[src/rtl/fetch_stage.sv]
// Instruction-fetch stage for the 16-bit five-stage pipeline.
// Holds the PC and drives the instruction-memory request. Presents at most one
// instruction per cycle to the FD register under a valid/stall handshake.
// On a memory hit the instruction is presented in the same cycle, so the
// datapath outputs are combinational from state plus the memory response.
// A stalled hit is parked in a one-entry buffer. A redirect that lands during
// a miss waits in DRAIN until the outstanding request completes, because the
// address must stay stable while a request is open.
module fetch_stage #(
    parameter logic [15:0] RESET_PC  = 16'h0000,
    parameter logic [15:0] NOP_INSTR = 16'h0800
) (
    input  logic        i_clk,
    input  logic        i_rst,
    input  logic        i_stall,
    input  logic        i_redirect,
    input  logic [15:0] i_redirect_pc,
    input  logic        i_halt,
    output logic        o_imem_req,
    output logic [15:0] o_imem_addr,
    input  logic        i_imem_done,
    input  logic [15:0] i_imem_rdata,
    output logic [15:0] o_instr,
    output logic [15:0] o_pc_inc,
    output logic        o_valid
);

    localparam logic [1:0] S_FETCH = 2'd0;
    localparam logic [1:0] S_HOLD  = 2'd1;
    localparam logic [1:0] S_DRAIN = 2'd2;
    localparam logic [1:0] S_HALT  = 2'd3;

    logic [1:0]  r_state;
    logic [1:0]  w_state_nxt;
    logic [15:0] r_pc;
    logic [15:0] w_pc_nxt;
    logic [15:0] r_tgt;
    logic [15:0] w_tgt_nxt;
    logic [15:0] r_buf_instr;
    logic [15:0] r_buf_pc_inc;
    logic        r_halt_pend;
    logic        w_halt_pend_nxt;
    logic        w_buf_load;
    logic [15:0] w_pc_plus2;

    // Modulo-2^16 increment: 16'hFFFE wraps to 16'h0000 silently.
    assign w_pc_plus2 = r_pc + 16'd2;

    // Next-state, PC, target and halt-pending decisions; redirect outranks halt and stall.
    always_comb begin
        w_state_nxt     = r_state;
        w_pc_nxt        = r_pc;
        w_tgt_nxt       = r_tgt;
        w_halt_pend_nxt = r_halt_pend;
        w_buf_load      = 1'b0;
        case (r_state)
            S_FETCH: begin
                if (i_redirect) begin
                    w_halt_pend_nxt = 1'b0;
                    if (i_imem_done) begin
                        w_pc_nxt    = i_redirect_pc;
                        w_state_nxt = S_FETCH;
                    end else begin
                        w_tgt_nxt   = i_redirect_pc;
                        w_state_nxt = S_DRAIN;
                    end
                end else if (i_halt) begin
                    if (i_imem_done) begin
                        w_state_nxt = S_HALT;
                    end else begin
                        // Let the open request finish, then park without refetching.
                        w_halt_pend_nxt = 1'b1;
                        w_tgt_nxt       = r_pc;
                        w_state_nxt     = S_DRAIN;
                    end
                end else if (i_imem_done) begin
                    w_pc_nxt = w_pc_plus2;
                    if (i_stall) begin
                        w_buf_load  = 1'b1;
                        w_state_nxt = S_HOLD;
                    end else begin
                        w_state_nxt = S_FETCH;
                    end
                end else begin
                    w_state_nxt = S_FETCH;
                end
            end
            S_HOLD: begin
                if (i_redirect) begin
                    w_halt_pend_nxt = 1'b0;
                    w_pc_nxt        = i_redirect_pc;
                    w_state_nxt     = S_FETCH;
                end else if (i_halt) begin
                    w_state_nxt = S_HALT;
                end else if (!i_stall) begin
                    w_state_nxt = S_FETCH;
                end else begin
                    w_state_nxt = S_HOLD;
                end
            end
            S_DRAIN: begin
                if (i_redirect) begin
                    // Newest target wins; a pending halt is superseded.
                    w_halt_pend_nxt = 1'b0;
                    w_tgt_nxt       = i_redirect_pc;
                    if (i_imem_done) begin
                        w_pc_nxt    = i_redirect_pc;
                        w_state_nxt = S_FETCH;
                    end else begin
                        w_state_nxt = S_DRAIN;
                    end
                end else if (i_imem_done) begin
                    w_pc_nxt        = r_tgt;
                    w_halt_pend_nxt = 1'b0;
                    w_state_nxt     = r_halt_pend ? S_HALT : S_FETCH;
                end else begin
                    w_state_nxt = S_DRAIN;
                end
            end
            S_HALT: begin
                if (i_redirect) begin
                    w_halt_pend_nxt = 1'b0;
                    w_pc_nxt        = i_redirect_pc;
                    w_state_nxt     = S_FETCH;
                end else begin
                    w_state_nxt = S_HALT;
                end
            end
            default: begin
                w_state_nxt = S_FETCH;
            end
        endcase
    end

    // Control state, PC, target and halt-pending registers.
    always_ff @(posedge i_clk or posedge i_rst) begin
        if (i_rst) begin
            r_state     <= S_FETCH;
            r_pc        <= RESET_PC;
            r_tgt       <= RESET_PC;
            r_halt_pend <= 1'b0;
        end else begin
            r_state     <= w_state_nxt;
            r_pc        <= w_pc_nxt;
            r_tgt       <= w_tgt_nxt;
            r_halt_pend <= w_halt_pend_nxt;
        end
    end

    // One-entry skid buffer for a hit that arrives while downstream is stalled.
    always_ff @(posedge i_clk or posedge i_rst) begin
        if (i_rst) begin
            r_buf_instr  <= NOP_INSTR;
            r_buf_pc_inc <= 16'h0000;
        end else if (w_buf_load) begin
            r_buf_instr  <= i_imem_rdata;
            r_buf_pc_inc <= w_pc_plus2;
        end else begin
            r_buf_instr  <= r_buf_instr;
            r_buf_pc_inc <= r_buf_pc_inc;
        end
    end

    // Request and FD-facing outputs; a redirect or halt suppresses valid in its own cycle.
    always_comb begin
        o_imem_req  = 1'b0;
        o_imem_addr = r_pc;
        o_valid     = 1'b0;
        o_instr     = NOP_INSTR;
        o_pc_inc    = 16'h0000;
        if (i_rst) begin
            o_imem_req = 1'b0;
        end else begin
            case (r_state)
                S_FETCH: begin
                    o_imem_req = 1'b1;
                    if (i_imem_done && !i_redirect && !i_halt) begin
                        o_valid  = 1'b1;
                        o_instr  = i_imem_rdata;
                        o_pc_inc = w_pc_plus2;
                    end else begin
                        o_valid = 1'b0;
                    end
                end
                S_HOLD: begin
                    o_imem_req = 1'b0;
                    if (!i_redirect && !i_halt) begin
                        o_valid  = 1'b1;
                        o_instr  = r_buf_instr;
                        o_pc_inc = r_buf_pc_inc;
                    end else begin
                        o_valid = 1'b0;
                    end
                end
                S_DRAIN: begin
                    o_imem_req = 1'b1;
                end
                S_HALT: begin
                    o_imem_req = 1'b0;
                end
                default: begin
                    o_imem_req = 1'b0;
                end
            endcase
        end
    end

endmodule

[config.mk]
export PLATFORM = asap7
export DESIGN_NAME = fetch_stage
export DESIGN_NICKNAME = d
export VERILOG_FILES = /design/src/rtl/fetch_stage.sv
export SDC_FILE = /design/constraint.sdc
export NUM_CORES = 1
export LEC_CHECK = 0
export ABC_AREA = 0
export BUFFER_PORTS_ARGS = -buffer_cell BUFx4_ASAP7_75t_R
export CAP_MARGIN = 20
export CORE_UTILIZATION = 45
export CORNER = TC
export DETAILED_ROUTE_END_ITERATION = 7
export PLACE_DENSITY_LB_ADDON = 0.08
export SLEW_MARGIN = 20
export SYNTH_ARGS = -nofsm -noshare
export SYNTH_HDL_FRONTEND = slang
export SYNTH_SLANG_ARGS = --single-unit
[constraint.sdc]
# times in ps, capacitances in fF
create_clock -name i_clk -period 390 [get_ports i_clk]
set_input_delay 58.5 -clock i_clk [delete_from_list [all_inputs] [get_ports i_clk]]
set_output_delay 58.5 -clock i_clk [all_outputs]
set_load 1 [all_outputs]
==> flow_summary.yaml, run 1 <==
run_status:
  status: "complete, but fails checks"
  failed_checks: "negative setup slack"
sta:
  hold_ws_ps: 18.1
  setup_tns_ps: -54.0
  max_freq_ghz: 2.46
  final.setup.worst_slack_ps: -15.9
  slew_violations: 0
  fin_worst_skew_ps: 3.54
  tightestPinTransition_ps: 110
  slew_headroom_pct: 65.6
  rsz0062_at_grt: "true"
  finalCritPeriodShare_pct: 104
  layout_min_cycle_time_ps: 406
  setup_viol_count_final: 8
  finalHoldViolations: 0
logic_synthesis:
  synthSimpleGateAreaFrac_pct: 16.2
  synthesis.area_um2: 64.5
  ys_types: 37
  synthArstFlopShare_pct: 100
  ys_ff_latch: 67
  synth_compound_area_share_pct: 32.1
  synth_seq_area_share_pct: 39.4
  syn_inst: 478
  syn_avg_cell_area_um2: 0.135
  synthAdderAreaFrac_pct: 0
  synth_comb_area_leader: "compound AO/OA/AOI/OAI gates"
  synth-xor-area-share_pct: 3.03
  synthFlopType: "DFFASRHQNx1"
  ys_warn_count: 1
die:
  die_w_um: 14.0
  core_area_um2: 142
  die_area_um2: 195
  die_h_um: 14.0
  ios: 88
  row_count: 44
  initial_core_util_pct: 45.5
worst_setup_path:
  required_ps: 332
  cp-end-kind: "primary output"
  arrival_ps: 347
  cp_slowest_cell: "DFFASRHQNx1"
  cp_max_fo: 4
  cp-start-kind: "register"
  max_stage_delay_ps: 68
  critPathKind: "reg2out"
  path_cells: "OR4x2, OR3x1, OR4x1, XNOR2x1, AO32x1, BUFx4f"
detailed_routing:
  drc_errors: 0
  wirelength_um: 1660
  drtAntennaViolNets: 0
  via_count: 5498
  drtIter0Drc: 118
  drt_pass1_iterations: 4
  vias_per_cell: 7.38
  wl_per_cell_um: 2.22
layout:
  final_common_cell: "BUFx4"
  areaGrowthSynthToFinish_pct: 28.1
  multiInputGateArea_um2: 33.3
  final_nets: 690
  antenna_cells: 0
  drive_gt1_share_pct: 41.7
  layout_common_cells: "87 x BUFx4, 67 x DFFASRHQNx1, 67 x TIEHIx1, 65 x INVx1, 40 x BUFx3"
  nFillCells: 808
  seq_area_um2: 25.4
  stdcell_count: 745
clocking:
  cts_buffer_depth: 2
  path_clk_slew_ps: 21
  cts_made_buffers: 9
  cts-root-buf: "BUFx4"
  htree_levels: 3
  cts_tree: "built"
  cts_sinks: 67
  clock_latency_ps: 63
  ctsHoldBuffers: 0
grt:
  grt_usage_pct: 10.3
  overflow: 0
  grt_first_pass_wirelength_um: 2560
  grt_pass1_vias: 4955
  grt_max_degree: 42
place:
  hpwl_um: 1160
  gp_routability_congestion: 0.580
  dp.cells: 705
  io_buffers: 87
  preCtsSetupSlack_ps: 31.7
power:
  p_leak_nw: 66.1
  powerDensity_mw_per_mm2: 10300
  finalPower_mw: 0.855
  ir_worst_vdd_v: 0.00236
flow_run:
  max_cap_violations: 0
min_path:
  min_path_type: "in2async"
==> through the flow <==
step / cell area, µm² / utilization, %
finish: 82.6 / 58.3
global route: 82.6 / 58.3
CTS: 81.2 / 57.3
detailed placement: 78.2 / 55.1
floorplan: 67.4 / -
global placement: 78.2 / 55.1
==> logic make-up (layout without fill, tap and decap cells) <==
logic type,Yosys count,after routing
other,1,67
xor gates and xnor gates,12,12
AOI/OAI and AO/OA,174,174
buffers and inverters,107,220
and+or+nand+nor,117,117
DFF,67,67
==> power by group <==
group          leakage (nW)  internal (mW)  switching [mW]  total, mW
logic                  52.6          0.202           0.182      0.384
registers              11.6          0.290          0.0425      0.332
clock network          1.93         0.0650          0.0742      0.139
==> Yosys cell counts, types with 2 or more instances <==
library cell	instances	area share (%)
OR3x1	13	1.8
AO222x2	4	1.1
AO22x1	35	7.1
DFFASRHQNx1	67	39
AND4x1	3	0.47
AO221x1	7	1.6
INVx1	68	4.6
OA22x2	2	0.45
BUFx2	34	3.8
XNOR2x1	2	0.54
OR4x1	3	0.47
OAI22x1	10	2.3
AO21x1	31	4.2
OR2x2	18	2.4
OA211x2	3	0.54
AND3x1	10	1.4
OA222x2	2	0.54
AO32x1	30	5.4
NOR2x1	12	1.6
XNOR2x2	9	2.2
AOI21x1	8	1.4
AND2x2	40	5.4
NAND2x1	15	2.0
OA33x2	4	0.90
OA21x2	30	4.7
OAI21x1	5	0.90
BUFx3	3	0.41
==> registers in the layout (all words and copies together), names as in the netlist <==
register,flops
o_imem_addr,16
r_buf_instr,16
r_buf_pc_inc,16
r_tgt,16
r_state,2
r_halt_pend,1
==> worst paths after layout <==
kind | from | end | slack, ps | cells after the start
setup reg to reg | r_state[0]$_DFF_PP0_ | r_buf_pc_inc[10]$_DFFE_PP0P_ | 87 | 5
hold reg to reg | r_buf_pc_inc[3]$_DFFE_PP0P_ | r_buf_pc_inc[3]$_DFFE_PP0P_ | 61 | 1
min in group i_clk | i_redirect | r_halt_pend$_DFFE_PP0P_ | 23 | 2
hold / removal | i_rst | r_buf_pc_inc[4]$_DFFE_PP0P_ | 18 | 2
max in group asynchronous | i_rst | r_tgt[9]$_DFFE_PP0P_ | 225 | 4
setup / recovery | o_imem_addr[1]$_DFFE_PP0P_ | o_pc_inc[15] | -16 | 6
==> worst max-delay path: cells and delay by family, from the launching register on <==
family,cells,cell delay [ps]
and+or+nand+nor,3,135
DFF,1,68
xor gates and xnor gates,1,26
AOI/OAI and AO/OA,1,34
buffers and inverters,1,20
==> layout make-up <==
type,count,share of cell area [%]
tie cells,67,3.55
inverters,69,3.76
flip-flops and latches,67,30.7
repair buffers,135,16.5
clock inverters,4,0.353
multi-input cells,303,40.3
clock buffers,12,1.62
well taps,88,3.11
==> per-layer routing <==
layer / global-route usage [%] / share of wire, % / wire length [µm]
M3: 20.6 / 49 / 815
M6: 0 / 0 / 0
M5: 3.48 / 4.0 / 66
M7: 0 / 0 / 0
M2: 23.6 / 36 / 598
M4: 2.66 / 11 / 175
==> repair_timing <==
action                     4_1_cts  5_1_grt
gates resized for setup         12       15
setup endpoints to repair       32       30
cloned                           0        1
setup buffers                   13       10
pin swaps                       15       16
hold endpoints to repair         0        0
(Power assumes the default switching activity.)
==> run 2: changes to the inputs <==
Settings changed: PLACE_DENSITY from default to 0.79, PLACE_DENSITY_LB_ADDON 0.08 to default, SKIP_LAST_GASP from default to 1, SLEW_MARGIN 20 to 30.
==> run 2 against run 1 <==
  * The run still ends with negative setup slack unresolved
  * Critical endpoint is now o_pc_inc[14]
  * Sequential cell count stayed put
  * Hold slack got worse by 0.20 ps
  * Die area unchanged
  * Critical path type unchanged
  * Combinational power decreased by 1%
  * Fmax decreased by 0.68%
==> flow_summary.yaml, run 2 (synthesized netlist as in run 1, its figures left out) <==
sta:
  setup_tns_ps: -85.5
  tightestPinTransition_ps: 113
  layout_min_cycle_time_ps: 409
  finalCritPeriodShare_pct: 105
  final.setup.worst_slack_ps: -18.6
  setup_viol_count_final: 8
  finalHoldViolations: 0
  rsz0062_at_grt: "true"
  slew_headroom_pct: 64.5
  max_freq_ghz: 2.45
  slew_violations: 0
  fin_worst_skew_ps: 3.32
place:
  place_area_um2: 78.4
  preCtsSetupSlack_ps: 29.8
  io_buffers: 87
  hpwl_um: 1180
  gp_routability_congestion: 0.610
die:
  core_area_um2: 142
  row_count: 44
  die_h_um: 14.0
  die_area_um2: 195
  ios: 88
  die_w_um: 14.0
  initial_core_util_pct: 45.5
detailed_routing:
  vias_per_cell: 7.58
  drt_pass1_iterations: 4
  drtIter0Drc: 190
  wirelength_um: 1650
  drtAntennaViolNets: 0
  via_count: 5561
  wl_per_cell_um: 2.25
  drc_errors: 0
layout:
  areaGrowthSynthToFinish_pct: 26.9
  final_area_um2: 81.8
  drive_gt1_share_pct: 40.9
  antenna_cells: 0
  final_common_cell: "BUFx4"
  final_nets: 680
  layout_common_cells: "91 x BUFx4, 67 x DFFASRHQNx1, 67 x TIEHIx1, 65 x INVx1, 39 x AND2x2"
worst_setup_path:
  cp-startpoint: "o_imem_addr[1]$_DFFE_PP0P_"
  r2r_cells: 6
  required_ps: 332
  cp-start-kind: "register"
  crit_buf_inv: 1
  critPathKind: "reg2out"
  reg2reg_to: "r_tgt[0]$_DFFE_PP0P_"
  cp_max_fo: 5
  arrival_ps: 350
  crit_family: "simple AND/OR/NAND/NOR gates"
  cp_slowest_cell: "DFFASRHQNx1"
  r2r_start: "r_state[1]$_DFF_PP0_"
  cp-end-kind: "primary output"
  r2r_slack_ps: 74
  path_cells: "OR4x2, NOR3x1, AND3x2, XNOR2x2, AO32x1, BUFx4"
  max_stage_delay_ps: 64
clocking:
  ctsHoldBuffers: 0
  cts-root-buf: "BUFx4"
  path_clk_slew_ps: 20
  cts_tree: "built"
  cts_sinks: 67
  htree_levels: 3
  cts_buffer_depth: 2
  clock_latency_ps: 63
  cts_made_buffers: 9
grt:
  grt_max_degree: 40
  grt_pass1_vias: 5045
  grt_first_pass_wirelength_um: 2550
  overflow: 0
  grt_usage_pct: 10.3
power:
  powerDensity_mw_per_mm2: 10600
  p_leak_nw: 64.6
  ir_worst_vdd_v: 0.00271
min_path:
  min_path_type: "in2async"
run_status:
  status: "complete, but fails checks"
  failed_checks: "negative setup slack"
flow_run:
  max_cap_violations: 0
[run 2: cell types whose count changed in the layout (fill, tap and decap cells not counted), sizes merged]
cell | previous run | this run
INV | 73 | 69
BUF | 147 | 140
[run 2: worst max path at each step]
stage                         to  cells after the start
floorplan           o_pc_inc[15]                      5
finish              o_pc_inc[14]                      6
global route         o_pc_inc[8]                      7
global placement    o_pc_inc[15]                      6
detailed placement  o_pc_inc[15]                      6
CTS                  o_pc_inc[8]                      7
[run 2: what timing repair did]
action / in CTS / in global routing
endpoints found under the setup margin: 30 / 29
pin swaps: 5 / 9
setup buffers: 6 / 5
resized for setup: 8 / 14
gates cloned: 0 / 1
[run 2: final cells by class]
type                            instances  area [µm²]
Multi-Input combinational cell        303        33.4
Sequential cell                        67        25.4
Fill cell                             750        59.9
Clock buffer                           15        1.85
Timing Repair Buffer                  125        12.6
Inverter                               69        3.09
Tap cell                               88        2.57
Tie cell                               67        2.93
[run 2: routing by layer]
metal	routed length [µm]	GRT usage, %	vias up
M1	-	-	1959
M2	558	23.4	2994
M3	806	20.4	520
M4	219	2.70	86
M5	63	3.75	2
M6	2	0	0
M7	0	0	-
[run 2: per-stage QoR]
step	hold WS (ps)	cells	total power [mW]	utilization, %
2_1_floorplan	59.4	544	0.605	-
3_3_place_gp	61.0	707	0.695	55.3
3_5_place_dp	61.7	707	0.701	55.3
4_1_cts	17.2	728	0.859	57.0
5_1_grt	16.5	734	0.895	57.7
6_report	17.9	734	0.867	57.7
[run 2: power breakdown]
part	internal, mW	total (mW)	switching (mW)
clock	0.0869	0.156	0.0688
sequential	0.290	0.333	0.0428
combinational	0.196	0.379	0.183
total	0.573	0.867	0.294
==> run 3: changes to the inputs <==
Settings changed: CTS_BUF_LIST from default to BUFx2_ASAP7_75t_R BUFx4_ASAP7_75t_R BUFx8_ASAP7_75t_R.
==> run 3 against run 2 <==
  * The flow still finishes with violations (negative setup slack)
  * Final cell count shrank 0.14%
  * Clock-buffer cell count is 3 lower
  * Cell area shrank 0.64%
  * Critical endpoint unchanged
  * Largest cell class unchanged
  * Highest routed layer is now M5
==> flow_summary.yaml, run 3 (synthesized netlist as in run 1, its figures left out) <==
layout:
  final_common_cell: "BUFx4"
  seq_area_um2: 25.4
  layout_common_cells: "91 x BUFx4, 67 x DFFASRHQNx1, 67 x TIEHIx1, 65 x INVx1, 39 x AND2x2"
  areaGrowthSynthToFinish_pct: 26.1
  nFillCells: 757
  final_nets: 679
  multiInputGateArea_um2: 33.4
  drive_gt1_share_pct: 40.8
  final_core_util_pct: 57.4
  final_area_um2: 81.3
  antenna_cells: 0
die:
  core_area_um2: 142
  die_w_um: 14.0
  row_count: 44
  ios: 88
  die_h_um: 14.0
  die_area_um2: 195
  initial_core_util_pct: 45.5
power:
  finalPower_mw: 0.836
  power_frac_clock_pct: 15.0
  p_sw_share_pct: 35.2
  p_leak_nw: 63.6
  p_comb_share_pct: 45.2
  ir_worst_vdd_v: 0.00240
  seqPwrFrac_pct: 39.7
  powerDensity_mw_per_mm2: 10300
  internal_power_mw: 0.542
  power.switching_mw: 0.294
sta:
  layout_min_cycle_time_ps: 408
  setup_viol_count_final: 8
  max_freq_ghz: 2.45
  rsz0062_at_grt: "true"
  fin_worst_skew_ps: 3.61
  tightestPinTransition_ps: 116
  slew_headroom_pct: 63.8
  final.setup.worst_slack_ps: -18.5
  slew_violations: 0
  finalHoldViolations: 0
  hold_ws_ps: 17.7
  finalCritPeriodShare_pct: 105
clocking:
  cts_tree: "built"
  cts_buffer_depth: 2
  htree_levels: 3
  cts_made_buffers: 9
  path_clk_slew_ps: 21
  cts-root-buf: "BUFx4"
  cts_sinks: 67
  clock_latency_ps: 63
grt:
  grt_first_pass_wirelength_um: 2540
  grt_pass1_vias: 5039
  grt_usage_pct: 10.2
  overflow: 0
  grt_max_degree: 40
min_path:
  min_path_type: "in2async"
run_status:
  status: "complete, but fails checks"
  failed_checks: "negative setup slack"
detailed_routing:
  wirelength_um: 1650
  drt_pass1_iterations: 4
  drtIter0Drc: 182
  drtAntennaViolNets: 0
  via_count: 5532
  wl_per_cell_um: 2.25
  drc_errors: 0
  vias_per_cell: 7.55
worst_setup_path:
  cp-startpoint: "o_imem_addr[1]$_DFFE_PP0P_"
  r2r_start: "r_state[1]$_DFF_PP0_"
  cp-start-kind: "register"
  critPathKind: "reg2out"
  cp-end-kind: "primary output"
  arrival_ps: 350
  cp_max_fo: 5
  required_ps: 332
place:
  gp_routability_congestion: 0.610
  hpwl_um: 1180
  io_buffers: 87
  place_area_um2: 78.4
flow_run:
  max_cap_violations: 0
[run 3: cell count changes in the layout (fill, tap and decap cells not counted)]
| cell | change |
|---|---|
| INVx2 | +3 |
| BUFx3 | -1 |
| BUFx10 | -3 |
[run 3: critical path: stages (launching register included)]
cell	delay [ps]
DFFASRHQNx1	64
OR4x2	57
NOR3x1	29
AND3x2	40
XNOR2x2	39
AO32x1	32
BUFx4	27
[run 3: path summary, 6_finish.rpt]
check	endpoint	slack [ps]	cells past startpoint
max in group asynchronous	r_tgt[11]$_DFFE_PP0P_	242	4
max reg2reg	r_tgt[0]$_DFFE_PP0P_	72	6
min in group i_clk	r_halt_pend$_DFFE_PP0P_	24	2
min	r_buf_pc_inc[0]$_DFFE_PP0P_	18	2
max	o_pc_inc[14]	-18	6
min reg2reg	r_buf_pc_inc[6]$_DFFE_PP0P_	62	1
[run 3: timing repair]
| action | in CTS | in global routing |
|---|---|---|
| hold buffers | 0 | 0 |
| setup buffers | 6 | 4 |
| endpoints found under the setup margin | 30 | 29 |
| resized for setup | 8 | 14 |
| pin swaps | 5 | 9 |
| cloned | 0 | 1 |
[run 3: per-layer routing]
metal	wire (µm)	global-route usage, %
M2	558	23.4
M3	811	20.3
M4	220	2.51
M5	61	3.75
M6	0	0
M7	0	0
[run 3: per-stage QoR]
| step | std cells | worst slack [ps] | setup TNS [ps] |
|---|---|---|---|
| floorplan | 544 | 50.3 | 0 |
| global placement | 707 | 35.5 | 0 |
| detailed placement | 707 | 29.8 | 0 |
| CTS | 728 | -17.0 | -95.5 |
| global route | 733 | -27.2 | -168 |
| finish | 733 | -18.5 | -85.9 |
[run 3: power by group through the flow]
stage | sequential (mW) | clock (mW) | combinational (mW)
2_1_floorplan | 0.340 | 0 | 0.265
3_3_place_gp | 0.336 | 0 | 0.359
3_5_place_dp | 0.337 | 0 | 0.364
4_1_cts | 0.332 | 0.127 | 0.370
5_1_grt | 0.336 | 0.134 | 0.394
6_report | 0.332 | 0.126 | 0.378
[run 3: final cells by class]
| type | instances | share of cell area (%) |
|---|---|---|
| Clock buffer | 12 | 1.52 |
| Clock inverter | 3 | 0.215 |
| Tap cell | 88 | 3.16 |
| Timing Repair Buffer | 124 | 15.4 |
| Tie cell | 67 | 3.60 |
| Inverter | 69 | 3.80 |
| Multi-Input combinational cell | 303 | 41.0 |
| Sequential cell | 67 | 31.2 |
